==> config.mk <==
export PLATFORM = asap7
export DESIGN_NAME = wired_line_rx
export DESIGN_NICKNAME = d
export VERILOG_FILES = /design/src/rtl/wired_line_pkg.sv /design/src/rtl/wired_line_filter.sv /design/src/rtl/wired_line_rx.sv
export SDC_FILE = /design/constraint.sdc
export NUM_CORES = 1
export LEC_CHECK = 0
export ABC_AREA = 1
export BUFFER_PORTS_ARGS = -buffer_cell BUFx4_ASAP7_75t_R
export CAP_MARGIN = 20
export CORE_ASPECT_RATIO = 0.7
export CORE_MARGIN = 2.5
export CORE_UTILIZATION = 56
export CORNER = WC
export CTS_BUF_LIST = BUFx2_ASAP7_75t_R
export DETAILED_ROUTE_END_ITERATION = 6
export GPL_TIMING_DRIVEN = 1
export PLACE_DENSITY = 0.82
export SLEW_MARGIN = 0
export SYNTH_ARGS = -nofsm -noshare
export SYNTH_HDL_FRONTEND = slang
export SYNTH_SLANG_ARGS = --single-unit
==> constraint.sdc <==
# times in ps, capacitances in fF
create_clock -name clk -period 350 [get_ports clk]
set_input_delay 17.5 -clock clk [delete_from_list [all_inputs] [get_ports clk]]
set_output_delay 17.5 -clock clk [all_outputs]
set_load 10 [all_outputs]
==> src/rtl/wired_line_pkg.sv <==
// Shared types and defaults for the wired-line receiver.
//   state_t  : receiver FSM states
//   pulse_t  : classification of a completed low pulse
//   classify : maps a low-pulse width (cycles) onto pulse_t
package wired_line_pkg;

  localparam int BIT_THRESH_DEF   = 16;
  localparam int RESET_THRESH_DEF = 64;
  localparam int IDLE_TIMEOUT_DEF = 128;

  typedef enum logic [1:0] {IDLE, LOW, HIGH} state_t;
  typedef enum logic [1:0] {BIT0, BIT1, BUS_RST} pulse_t;

  function automatic pulse_t classify(input int unsigned w,
                                      input int unsigned bit_th,
                                      input int unsigned rst_th);
    pulse_t p;
    if (w >= rst_th)      p = BUS_RST;
    else if (w >= bit_th) p = BIT0;
    else                  p = BIT1;
    return p;
  endfunction

endpackage

==> src/rtl/wired_line_filter.sv <==
// Synchronizer plus run-length glitch filter for the wired line.
//   clk, rst : clock, synchronous active-high reset
//   line_s   : resolved 0/1 line level (asynchronous)
//   level    : filtered level (resets to 1 = idle)
//   rise/fall: one-cycle strobes, asserted in the first cycle of the new level
//   raw      : synchronized, unfiltered sample
//   primed   : high once the synchronizer holds real samples rather than preload
module wired_line_filter
  import wired_line_pkg::*;
#(
  parameter int SYNC_STAGES = 2,
  parameter int FILTER_LEN  = 3
) (
  input  logic clk,
  input  logic rst,
  input  logic line_s,
  output logic level,
  output logic rise,
  output logic fall,
  output logic raw,
  output logic primed
);

  localparam int FW = $clog2(FILTER_LEN + 1);

  logic [SYNC_STAGES-1:0] sync;
  logic [SYNC_STAGES-1:0] prime_sr;
  logic [FW-1:0]          run;

  assign raw    = sync[SYNC_STAGES-1];
  assign primed = prime_sr[SYNC_STAGES-1];

  always_ff @(posedge clk) begin
    if (rst) begin
      sync     <= '1;
      prime_sr <= '0;
      run      <= '0;
      level    <= 1'b1;
      rise     <= 1'b0;
      fall     <= 1'b0;
    end else begin
      sync     <= {sync[SYNC_STAGES-2:0], line_s};
      prime_sr <= {prime_sr[SYNC_STAGES-2:0], 1'b1};
      rise     <= 1'b0;
      fall     <= 1'b0;
      // run counts consecutive samples disagreeing with level; the
      // FILTER_LEN-th one flips the level
      if (raw != level) begin
        if (run == FW'(FILTER_LEN - 1)) begin
          level <= raw;
          run   <= '0;
          rise  <= raw;
          fall  <= ~raw;
        end else begin
          run <= run + FW'(1);
        end
      end else begin
        run <= '0;
      end
    end
  end

endmodule

==> src/rtl/wired_line_rx.sv <==
// Wired-line receiver: filters the line, classifies low pulses by width as
// bit 1 / bit 0 / bus reset, assembles LSB-first words, valid/ready output.
//   clk, rst     : clock, synchronous active-high reset
//   line_i       : wired line, idle high
//   data_o       : received word (LSB = first bit)
//   valid_o      : data_o holds an unconsumed word
//   ready_i      : consumer accepts when valid_o & ready_i
//   bus_reset_o  : one-cycle pulse per bus reset
//   frame_err_o  : one-cycle pulse when a partial word is dropped on idle
//   overrun_o    : sticky, a word completed while the previous one was pending
// Optional macro WIRED_LINE_PULL_EN: resolve the line through a pull-up net
// (simulation only); otherwise z/x samples map to 1 explicitly.
module wired_line_rx
  import wired_line_pkg::*;
#(
  parameter int DATA_W       = 8,
  parameter int SYNC_STAGES  = 2,
  parameter int FILTER_LEN   = 3,
  parameter int BIT_THRESH   = BIT_THRESH_DEF,
  parameter int RESET_THRESH = RESET_THRESH_DEF,
  parameter int IDLE_TIMEOUT = IDLE_TIMEOUT_DEF,
  parameter int CNT_W        = 8
) (
  input  logic              clk,
  input  logic              rst,
  input  logic              line_i,
  output logic [DATA_W-1:0] data_o,
  output logic              valid_o,
  input  logic              ready_i,
  output logic              bus_reset_o,
  output logic              frame_err_o,
  output logic              overrun_o
);

  localparam int BCW = $clog2(DATA_W + 1);

  logic line_s;
`ifdef WIRED_LINE_PULL_EN
  wire (pull1, highz0) line_n = 1'b1;
  assign line_n = line_i;
  assign line_s = line_n;
`else
  assign line_s = (line_i === 1'b0) ? 1'b0 : 1'b1;
`endif

  logic level, rise, fall, raw, primed;

  wired_line_filter #(
    .SYNC_STAGES(SYNC_STAGES),
    .FILTER_LEN (FILTER_LEN)
  ) u_filter (
    .clk   (clk),
    .rst   (rst),
    .line_s(line_s),
    .level (level),
    .rise  (rise),
    .fall  (fall),
    .raw   (raw),
    .primed(primed)
  );

  state_t            state, state_nxt;
  logic [CNT_W-1:0]  cnt;
  logic [BCW-1:0]    bit_cnt;
  logic [DATA_W-1:0] sreg, word;
  // Cleared by reset, set once a real high sample is seen. A reset landing
  // inside a low pulse must not decode the tail of that pulse as a bit.
  logic              armed;

  logic shift, bit_val, bus_rst, drop, word_done, timeout;
  logic [CNT_W:0] width;
  pulse_t kind;

  // cnt counts cycles after the edge cycle, so width includes the edge cycle
  assign width     = {1'b0, cnt} + (CNT_W+1)'(1);
  assign kind      = classify(32'(width), BIT_THRESH, RESET_THRESH);
  assign timeout   = (width == (CNT_W+1)'(IDLE_TIMEOUT));
  assign word      = {bit_val, sreg[DATA_W-1:1]};
  assign word_done = shift && (bit_cnt == BCW'(DATA_W - 1));

  always_comb begin
    state_nxt = state;
    shift     = 1'b0;
    bit_val   = 1'b0;
    bus_rst   = 1'b0;
    drop      = 1'b0;
    case (state)
      IDLE: if (fall && armed) state_nxt = LOW;
      LOW: begin
        if (rise) begin
          case (kind)
            BUS_RST: begin bus_rst = 1'b1; state_nxt = IDLE; end
            BIT0:    begin shift = 1'b1; bit_val = 1'b0; state_nxt = HIGH; end
            default: begin shift = 1'b1; bit_val = 1'b1; state_nxt = HIGH; end
          endcase
        end
      end
      HIGH: begin
        if (fall) begin
          state_nxt = LOW;
        end else if (timeout) begin
          drop      = (bit_cnt != '0);
          state_nxt = IDLE;
        end
      end
      default: state_nxt = IDLE;
    endcase
  end

  always_ff @(posedge clk) begin
    if (rst) begin
      state       <= IDLE;
      cnt         <= '0;
      bit_cnt     <= '0;
      sreg        <= '0;
      armed       <= 1'b0;
      data_o      <= '0;
      valid_o     <= 1'b0;
      bus_reset_o <= 1'b0;
      frame_err_o <= 1'b0;
      overrun_o   <= 1'b0;
    end else begin
      state       <= state_nxt;
      armed       <= armed | (primed & raw);
      bus_reset_o <= bus_rst;
      frame_err_o <= drop;

      if (rise || fall)                      cnt <= '0;
      else if (state != IDLE && cnt != '1)   cnt <= cnt + CNT_W'(1);

      if (bus_rst) begin
        bit_cnt <= '0;
        sreg    <= '0;
      end else if (drop) begin
        bit_cnt <= '0;
      end else if (shift) begin
        sreg    <= word;
        bit_cnt <= word_done ? '0 : bit_cnt + BCW'(1);
      end

      if (valid_o && ready_i) valid_o <= 1'b0;
      // a word completing in the handshake cycle replaces the consumed one
      if (word_done) begin
        if (!valid_o || ready_i) begin
          data_o  <= word;
          valid_o <= 1'b1;
        end else begin
          overrun_o <= 1'b1;
        end
      end
    end
  end

endmodule

==> flow_summary.ini, run 1 <==
[outcome]
status = finished with violations
violations = setup timing

[drt]
drt_iter0_drc = 25
ant_nets = 0
wl_um = 454
drcViolationCount = 0
firstDrtPassIters = 3
num_vias = 1876
wl_per_cell_um = 1.384
viasPerCell = 5.720

[clock_network]
numCtsBuffers = 5
cts_sinks = 43
clk_path_buf_depth = 2
cts_tree = done
clock_latency_ps = 80
clkTransAtPathRegs_ps = 57
cts_root_buffer = BUFx2
h-tree-depth = 2

[sta]
drv_slew = 0
setup_tns_ps = -654.2
hold_violations = 0
max_freq_ghz = 2.624
period_share = 1.089
finalSetupViolations = 30
setup_slack_ps = -31.06
relSlewSlack = 0.5861
layout_min_cycle_time_ps = 381.1
rsz0062_at_grt = yes
clock_skew_ps = 8.426
tightest_slew_ps = 132.4

[critical_path]
critical_path.max_fanout = 8
critPathLaunchType = flip-flop
worstPathArrival_ps = 438
cp-end-kind = flip-flop
regToRegSetupSlack_ps = -31
cp.required_ps = 407
critPathKind = flip-flop to flip-flop

[power]
peakVddDrop_mv = 2.162
power_density_mw_per_mm2 = 4650
power_mw = 0.1712
p_leak_nw = 546.6

[global_route]
use_m4 = 0.01725
gr-max-usage-layer = M2
grt_use_total = 0.03763
grtUsagem2 = 0.08662
grt_pass1_wl_um = 764
grt_util_m3 = 0.07015
grt_max_degree = 13
grt_pass1_vias = 1790
grt_overflow = 0

[die]
initial_core_util = 0.5847
core_area_sq_um = 51.64
num_rows = 22
pin_count = 16
die_y_um = 11.14
die_width_um = 13.78
dieArea_sq_um = 153.5

[layout]
multi_input_area_sq_um = 15.66
n_fill_cell = 248
syn2layout_area_growth_pct = 21.92
nets = 288
final-seq-area_sq_um = 12.54
drive_gt1_frac = 0.4261
final_design_area_no_fill_sq_um = 36.81
n_antenna_cell = 0
finalNonFillerCells = 328

[placement]
io_buffers = 15
dp.cells = 312
gp_congestion = 0.5244
place_ws_ps = -24.72
dp_hpwl_um = 368.1
place_area_sq_um = 35.20

[logic_synthesis]
synth_seq_area_share = 0.4153
synth_fp_nets = 228
syn_inst = 224
yosysWarnings = 1
synth_area_per_cell_sq_um = 0.1348
syn_area_sq_um = 30.20
synth_seq_cells = 43
synth_cell_types = 26

[worst_hold_path]
hold_class = primary input to flip-flop

[run]
drv_cap = 0
==> placed cells by master (no fill, tap or decap), types with 5 or more instances in the layout <==
cell,Yosys,final
AND2x2,13,12
AND3x1,12,12
AO21x1,11,11
AOI21x1,17,17
BUFx2,0,37
BUFx3,1,5
BUFx4,0,15
DFFHQNx1,43,43
INVx1,40,39
NAND2x1,15,10
NAND2x2,0,5
NOR2x1,10,10
NOR2x2,13,13
OA21x2,6,6
OAI21x1,19,19
XOR2x2,8,8
==> report_power, final <==
part | total, mW | internal [mW] | leakage [nW] | switching, mW
logic | 0.00758 | 0.00300 | 428 | 0.00416
clock network | 0.0488 | 0.0146 | 6.72 | 0.0342
registers | 0.115 | 0.114 | 111 | 0.000555
total | 0.171 | 0.132 | 547 | 0.0389
==> final timing paths <==
check,cells past startpoint,end,from
worst max-delay path,8,data_o[0]$_SDFFE_PP0P_,cnt[1]$_SDFFE_PP0P_
worst max register to register,8,data_o[0]$_SDFFE_PP0P_,cnt[1]$_SDFFE_PP0P_
worst min-delay path,4,valid_o$_SDFF_PP0_,ready_i
worst min register to register,1,u_filter.sync[1]$_SDFF_PP1_,u_filter.sync[0]$_SDFF_PP1_
==> synth_stat cells (all sizes together) <==
| cell | count | area share |
|---|---|---|
| NAND2 | 15 | 0.043 |
| AND4 | 1 | 0.0039 |
| DFFHQN | 43 | 0.42 |
| OR2 | 2 | 0.0068 |
| OR3 | 1 | 0.0029 |
| AND3 | 12 | 0.035 |
| AO21 | 12 | 0.035 |
| OA21 | 6 | 0.020 |
| XOR2 | 8 | 0.042 |
| NOR3 | 1 | 0.0097 |
| AND2 | 16 | 0.052 |
| NAND3 | 3 | 0.025 |
| OAI21 | 19 | 0.073 |
| NOR2 | 23 | 0.092 |
| INV | 42 | 0.062 |
| AOI21 | 17 | 0.066 |
| BUF | 3 | 0.015 |
==> metrics by stage <==
step | hold WS, ps | utilization
2_1_floorplan | 10.26 | -
3_3_place_gp | 51.72 | 0.6815
3_5_place_dp | 52.33 | 0.6815
4_1_cts | 2.849 | 0.7084
5_1_grt | 0.6270 | 0.7129
6_report | 6.213 | 0.7129
==> critical path: stages, from the launching register on <==
cell and delay (ps):
DFFHQNx1 103, NOR2x2 30, NAND3x2 23, OAI21x1 43
NOR3x2 44, NAND3x2 33, BUFx6f 39, OAI21x1 23
NOR2x2 18
==> sequential cells by signal (all words and copies together), names as in the netlist <==
register / cells
cnt: 8
data_o: 8
sreg: 7
bit_cnt: 4
state: 2
u_filter.prime_sr: 2
u_filter.run: 2
u_filter.sync: 2
armed: 1
bus_reset_o: 1
frame_err_o: 1
overrun_o: 1
u_filter.fall: 1
u_filter.level: 1
u_filter.rise: 1
valid_o: 1
==> final cells by class <==
cell class              count  share of cell area
clock inverters             1            0.001980
well taps                  44             0.03485
flip-flops and latches     43              0.3406
clock buffers               6             0.01188
repair buffers             56              0.1339
multi-input cells         136              0.4253
inverters                  42             0.05149
==> per-layer routing <==
metal  routed length [um]  part of all wire
M6                      0                 0
M3                    215              0.47
M5                      6             0.013
M4                     34             0.075
M2                    198              0.44
M7                      0                 0
==> kinds of logic after synthesis <==
group,synth area share
flops,0.4153
xor+xnor,0.04249
buf+inv,0.07774
simple gates,0.2699
compound gates,0.1946
==> repair_timing <==
action	4_1_cts	5_1_grt
cloned	1	0
hold buffers	4	1
hold endpoints to repair	8	1
setup buffers	2	1
endpoints found under the setup margin	30	32
gates resized for setup	9	2
pin swaps	7	1
(Power assumes the default switching activity.)
==> run 2: changes to the inputs <==
--- a/config.mk
+++ b/config.mk
@@ -15,7 +15,9 @@
 export CTS_BUF_LIST = BUFx2_ASAP7_75t_R
 export DETAILED_ROUTE_END_ITERATION = 6
 export GPL_TIMING_DRIVEN = 1
+export MAX_ROUTING_LAYER = M5
 export PLACE_DENSITY = 0.82
+export SETUP_SLACK_MARGIN = 50.0
 export SLEW_MARGIN = 0
 export SYNTH_ARGS = -nofsm -noshare
 export SYNTH_HDL_FRONTEND = slang
==> run 2 against run 1 <==
  * The run still ends with setup timing unresolved
  * Clock skew fell by 0.45 ps
  * Global-route usage is 1.2 points higher
  * Critical path type unchanged
  * Via count is 2.2% higher
  * Highest routed layer unchanged
  * Power up 3.3%
  * Clock power up 11%
==> flow_summary.ini, run 2 (same netlist as run 1, synthesis figures left out) <==
[outcome]
status = finished with violations
violations = setup timing

[global_route]
grt_overflow = 0
grt_max_degree = 15
grt_use_total = 0.04998
grt_pass1_wl_um = 786
grt_pass1_vias = 1824

[power]
switching_share = 0.2476
power_density_mw_per_mm2 = 4697
p_switching_mw = 0.04380
p_leak_nw = 573.1
seqPwrFrac = 0.649
clkPwrFrac = 0.305
power_mw = 0.1769
power_frac_comb = 0.046
p_int_mw = 0.1325
peakVddDrop_mv = 2.253

[layout]
n_fill_cell = 242
nets = 295
final_design_area_no_fill_sq_um = 37.66
final_common_cell = DFFHQNx1
drive_gt1_frac = 0.4452
n_antenna_cell = 0
syn2layout_area_growth_pct = 24.72
finalNonFillerCells = 336
final_cell_mix = 43 x DFFHQNx1, 38 x INVx1, 38 x BUFx2
utilization = 0.7292
top_regs = cnt (8), data_o (8), sreg (7)

[drt]
viasPerCell = 5.708
firstDrtPassIters = 2
wl_um = 457
drt_iter0_drc = 33
wl_per_cell_um = 1.360
num_vias = 1918
ant_nets = 0
drcViolationCount = 0

[clock_network]
clock_latency_ps = 82
clk_path_buf_depth = 2
cts_sinks = 43
clkTransAtPathRegs_ps = 64
numCtsBuffers = 5
cts_root_buffer = BUFx2
h-tree-depth = 2
cts_tree = done

[die]
die_y_um = 11.14
num_rows = 22
pin_count = 16
dieArea_sq_um = 153.5
core_area_sq_um = 51.64
die_width_um = 13.78
initial_core_util = 0.5847

[sta]
worst_hold_slack_ps = 5.603
finalSetupViolations = 32
layout_min_cycle_time_ps = 379.3
relSlewSlack = 0.5957
drv_slew = 0
setup_slack_ps = -29.27
max_freq_ghz = 2.637
period_share = 1.084
setup_tns_ps = -636.6
rsz0062_at_grt = yes
hold_violations = 0
clock_skew_ps = 7.975
tightest_slew_ps = 129.4

[critical_path]
critPathKind = flip-flop to flip-flop
startpoint = cnt[1]$_SDFFE_PP0P_
critPathLaunchType = flip-flop
cp-end-kind = flip-flop
cp.required_ps = 412
worst-r2r-cell-count = 8
worstPathArrival_ps = 441
worst_r2r_startpoint = cnt[1]$_SDFFE_PP0P_
critical_path.max_fanout = 8
regToRegSetupSlack_ps = -29
rr_endpoint = data_o[6]$_SDFFE_PP0P_
crit_end = data_o[6]$_SDFFE_PP0P_

[placement]
place_area_sq_um = 35.28
place_ws_ps = -29.73
dp_hpwl_um = 348.1
gp_congestion = 0.5802
dp.cells = 313
io_buffers = 15

[run]
drv_cap = 0

[worst_hold_path]
hold_class = primary input to flip-flop
hold_depth = 4
run 2: cell types whose count changed in the layout (fill, tap and decap cells not counted), sizes merged:
| cell | delta |
|---|---|
| BUF | +6 |
| INV | +2 |
run 2: area by class of cell:
type	count	area, sq um	area share
inverters	42	1.910	0.05072
multi-input cells	136	15.72	0.4173
well taps	44	1.283	0.03407
clock inverters	3	0.2479	0.006582
flip-flops and latches	43	12.54	0.3329
repair buffers	63	5.599	0.1487
clock buffers	5	0.3645	0.009679
run 2: how the worst min path moves through the flow:
stage / to / start
floorplan: u_filter.prime_sr[1]$_SDFF_PP0_ / rst
global placement: u_filter.prime_sr[1]$_SDFF_PP0_ / rst
detailed placement: u_filter.prime_sr[1]$_SDFF_PP0_ / rst
CTS: valid_o$_SDFF_PP0_ / ready_i
global route: valid_o$_SDFF_PP0_ / ready_i
finish: valid_o$_SDFF_PP0_ / ready_i
run 2: metal layers:
metal	wire length, um	track usage	vias up
M7	0	-	-
M6	0	-	0
M5	6	0.008800	0
M4	37	0.01851	14
M3	205	0.07015	57
M2	208	0.08919	1017
M1	-	-	830
run 2: power groups by stage:
| stage | clock, mW | sequential (mW) | combinational, mW |
|---|---|---|---|
| 4_1_cts | 0.0551 | 0.115 | 0.00808 |
| 3_3_place_gp | 0 | 0.120 | 0.00686 |
| 5_1_grt | 0.0578 | 0.115 | 0.00847 |
| 2_1_floorplan | 0 | 0.120 | 0.00498 |
| 6_report | 0.0540 | 0.115 | 0.00808 |
| 3_5_place_dp | 0 | 0.120 | 0.00698 |
run 2: critical path: stages, from the launching register on:
cell      delay [ps]
DFFHQNx1         106
NOR2x2            30
NAND3x2           22
OAI21x1           43
NOR3x2            44
NAND3x2           31
BUFx6f            38
OAI21x1           23
NOR2x2            18
run 2: what timing repair did:
| action | CTS | global route |
|---|---|---|
| pin swaps | 12 | 2 |
| cloned | 1 | 0 |
| setup buffers | 6 | 2 |
| endpoints found under the hold margin | 9 | 0 |
| gates resized for setup | 16 | 3 |
| endpoints found under the setup margin | 34 | 33 |
| hold buffers | 6 | 0 |
==> run 3: changes to the inputs <==
--- a/config.mk
+++ b/config.mk
@@ -16,8 +16,9 @@
 export DETAILED_ROUTE_END_ITERATION = 6
 export GPL_TIMING_DRIVEN = 1
 export MAX_ROUTING_LAYER = M5
-export PLACE_DENSITY = 0.82
+export PLACE_DENSITY = 0.79
 export SETUP_SLACK_MARGIN = 50.0
+export SKIP_LAST_GASP = 1
 export SLEW_MARGIN = 0
 export SYNTH_ARGS = -nofsm -noshare
 export SYNTH_HDL_FRONTEND = slang
==> constraint.sdc (replaced) <==
# times in ps, capacitances in fF
create_clock -name clk -period 410 [get_ports clk]
set_input_delay 20.5 -clock clk [delete_from_list [all_inputs] [get_ports clk]]
set_output_delay 20.5 -clock clk [all_outputs]
set_load 10 [all_outputs]
==> run 3 against run 2 <==
  * The run now ends clean
  * Final area down 3.4%
  * Cell count fell by 4.8%
  * Power shrank 15%
  * Critical path type unchanged
  * Critical endpoint is now data_o[7]$_SDFFE_PP0P_
==> flow_summary.ini, run 3 (same netlist as run 1, synthesis figures left out) <==
[global_route]
grt_pass1_wl_um = 779
grt_pass1_vias = 1786
grt_max_degree = 14
grt_overflow = 0
grt_use_total = 0.04987

[sta]
max_freq_ghz = 2.612
setup_slack_ps = 27.20
rsz0062_at_grt = yes
setup_tns_ps = 0
tightest_slew_ps = 131.9
layout_min_cycle_time_ps = 382.8
period_share = 0.9336
clock_skew_ps = 10.56
drv_slew = 0
relSlewSlack = 0.5880
hold_violations = 0
finalSetupViolations = 0

[placement]
place_ws_ps = 6.818
dp.cells = 291
io_buffers = 15
dp_hpwl_um = 338
gp_congestion = 0.5728

[drt]
viasPerCell = 5.822
drcViolationCount = 0
num_vias = 1863
wl_per_cell_um = 1.434
drt_iter0_drc = 40
ant_nets = 0
wl_um = 459
firstDrtPassIters = 4

[critical_path]
cp.required_ps = 470
rr_endpoint = data_o[7]$_SDFFE_PP0P_
regToRegSetupSlack_ps = 27
critPathKind = flip-flop to flip-flop
critPathLaunchType = flip-flop
cp-end-kind = flip-flop
worst-r2r-cell-count = 9
worst_r2r_startpoint = cnt[0]$_SDFFE_PP0P_
worstPathArrival_ps = 443
critical_path.max_fanout = 3

[worst_hold_path]
holdCritStartpoint = ready_i
hold_class = primary input to flip-flop
hold_depth = 4
min_to = valid_o$_SDFF_PP0_

[clock_network]
numCtsBuffers = 5
cts_root_buffer = BUFx2
cts_sinks = 43
h-tree-depth = 2
clkTransAtPathRegs_ps = 61
cts_tree = done
clock_latency_ps = 84
clk_path_buf_depth = 2

[die]
num_rows = 22
initial_core_util = 0.5847
die_y_um = 11.14
pin_count = 16
dieArea_sq_um = 153.5
die_width_um = 13.78
core_area_sq_um = 51.64

[power]
peakVddDrop_mv = 2.057
power_mw = 0.1495
switching_share = 0.2374
power_frac_comb = 0.045
p_int_mw = 0.1135
p_leak_nw = 538.2
seqPwrFrac = 0.656
p_switching_mw = 0.03549
clkPwrFrac = 0.299
power_density_mw_per_mm2 = 4110

[layout]
drive_gt1_frac = 0.4239
utilization = 0.7044
finalNonFillerCells = 320
final-seq-area_sq_um = 12.54
n_fill_cell = 244
multi_input_area_sq_um = 15.69
top_regs = cnt (8), data_o (8), sreg (7)
nets = 279
syn2layout_area_growth_pct = 20.47
n_antenna_cell = 0
final_cell_mix = 43 x DFFHQNx1, 37 x INVx1, 26 x BUFx2
final_common_cell = DFFHQNx1

[run]
drv_cap = 0

[outcome]
status = finished, final reports clean
[run 3: power groups by stage]
stage	Clock (mW)	Combinational, mW	Sequential [mW]
floorplan	0	0.00429	0.102
global placement	0	0.00560	0.102
detailed placement	0	0.00561	0.102
CTS	0.0450	0.00656	0.0981
global route	0.0483	0.00709	0.0982
finish	0.0447	0.00669	0.0981
[run 3: cell type report]
| cell class | count | share of cell area |
|---|---|---|
| clock buffers | 6 | 0.01202 |
| clock inverters | 2 | 0.004008 |
| inverters | 42 | 0.05291 |
| multi-input cells | 136 | 0.4313 |
| flip-flops and latches | 43 | 0.3447 |
| well taps | 44 | 0.03527 |
| repair buffers | 47 | 0.1198 |
[run 3: routing by layer]
layer / up-vias / routed length, um / global-route usage
M7: - / 0 / -
M6: 0 / 0 / -
M5: 0 / 8 / 0.009333
M4: 13 / 36 / 0.01953
M3: 63 / 209 / 0.06936
M2: 989 / 204 / 0.08833
M1: 798 / - / -
[run 3: critical path: stages (launching register included)]
cell,delay [ps]
DFFHQNx1,103
NOR2x2,32
NAND3x2,33
BUFx3,35
BUFx3,25
XOR2x2,42
NOR2x1,19
AND2x4,33
OAI21x1,21
NOR2x2,18
[run 3: repair_timing]
item                                   in CTS  in global routing
hold buffers                                4                  1
endpoints found under the hold margin       6                  1
gates resized for setup                    12                  9
setup buffers                              13                  2
cloned                                      1                  0
pin swaps                                   7                 14
setup endpoints to repair                  30                 31
[run 3: worst max path at each step]
stage | start | endpoint | cells after the start
after floorplan | cnt[0]$_SDFFE_PP0P_ | data_o[0]$_SDFFE_PP0P_ | 8
after global placement | cnt[4]$_SDFFE_PP0P_ | sreg[7]$_SDFFE_PP0P_ | 8
after detailed placement | cnt[2]$_SDFFE_PP0P_ | sreg[7]$_SDFFE_PP0P_ | 8
after CTS | cnt[0]$_SDFFE_PP0P_ | data_o[7]$_SDFFE_PP0P_ | 8
after global routing | cnt[0]$_SDFFE_PP0P_ | data_o[0]$_SDFFE_PP0P_ | 8
final | cnt[0]$_SDFFE_PP0P_ | data_o[7]$_SDFFE_PP0P_ | 9
[run 3: per-stage QoR]
stage | instance area [sq um] | hold slack (ps)
6_report | 36.38 | 13.64
5_1_grt | 36.38 | 8.484
4_1_cts | 35.79 | 2.799
3_5_place_dp | 33.34 | 55.77
3_3_place_gp | 33.34 | 55.97
2_1_floorplan | 30.20 | 13.26
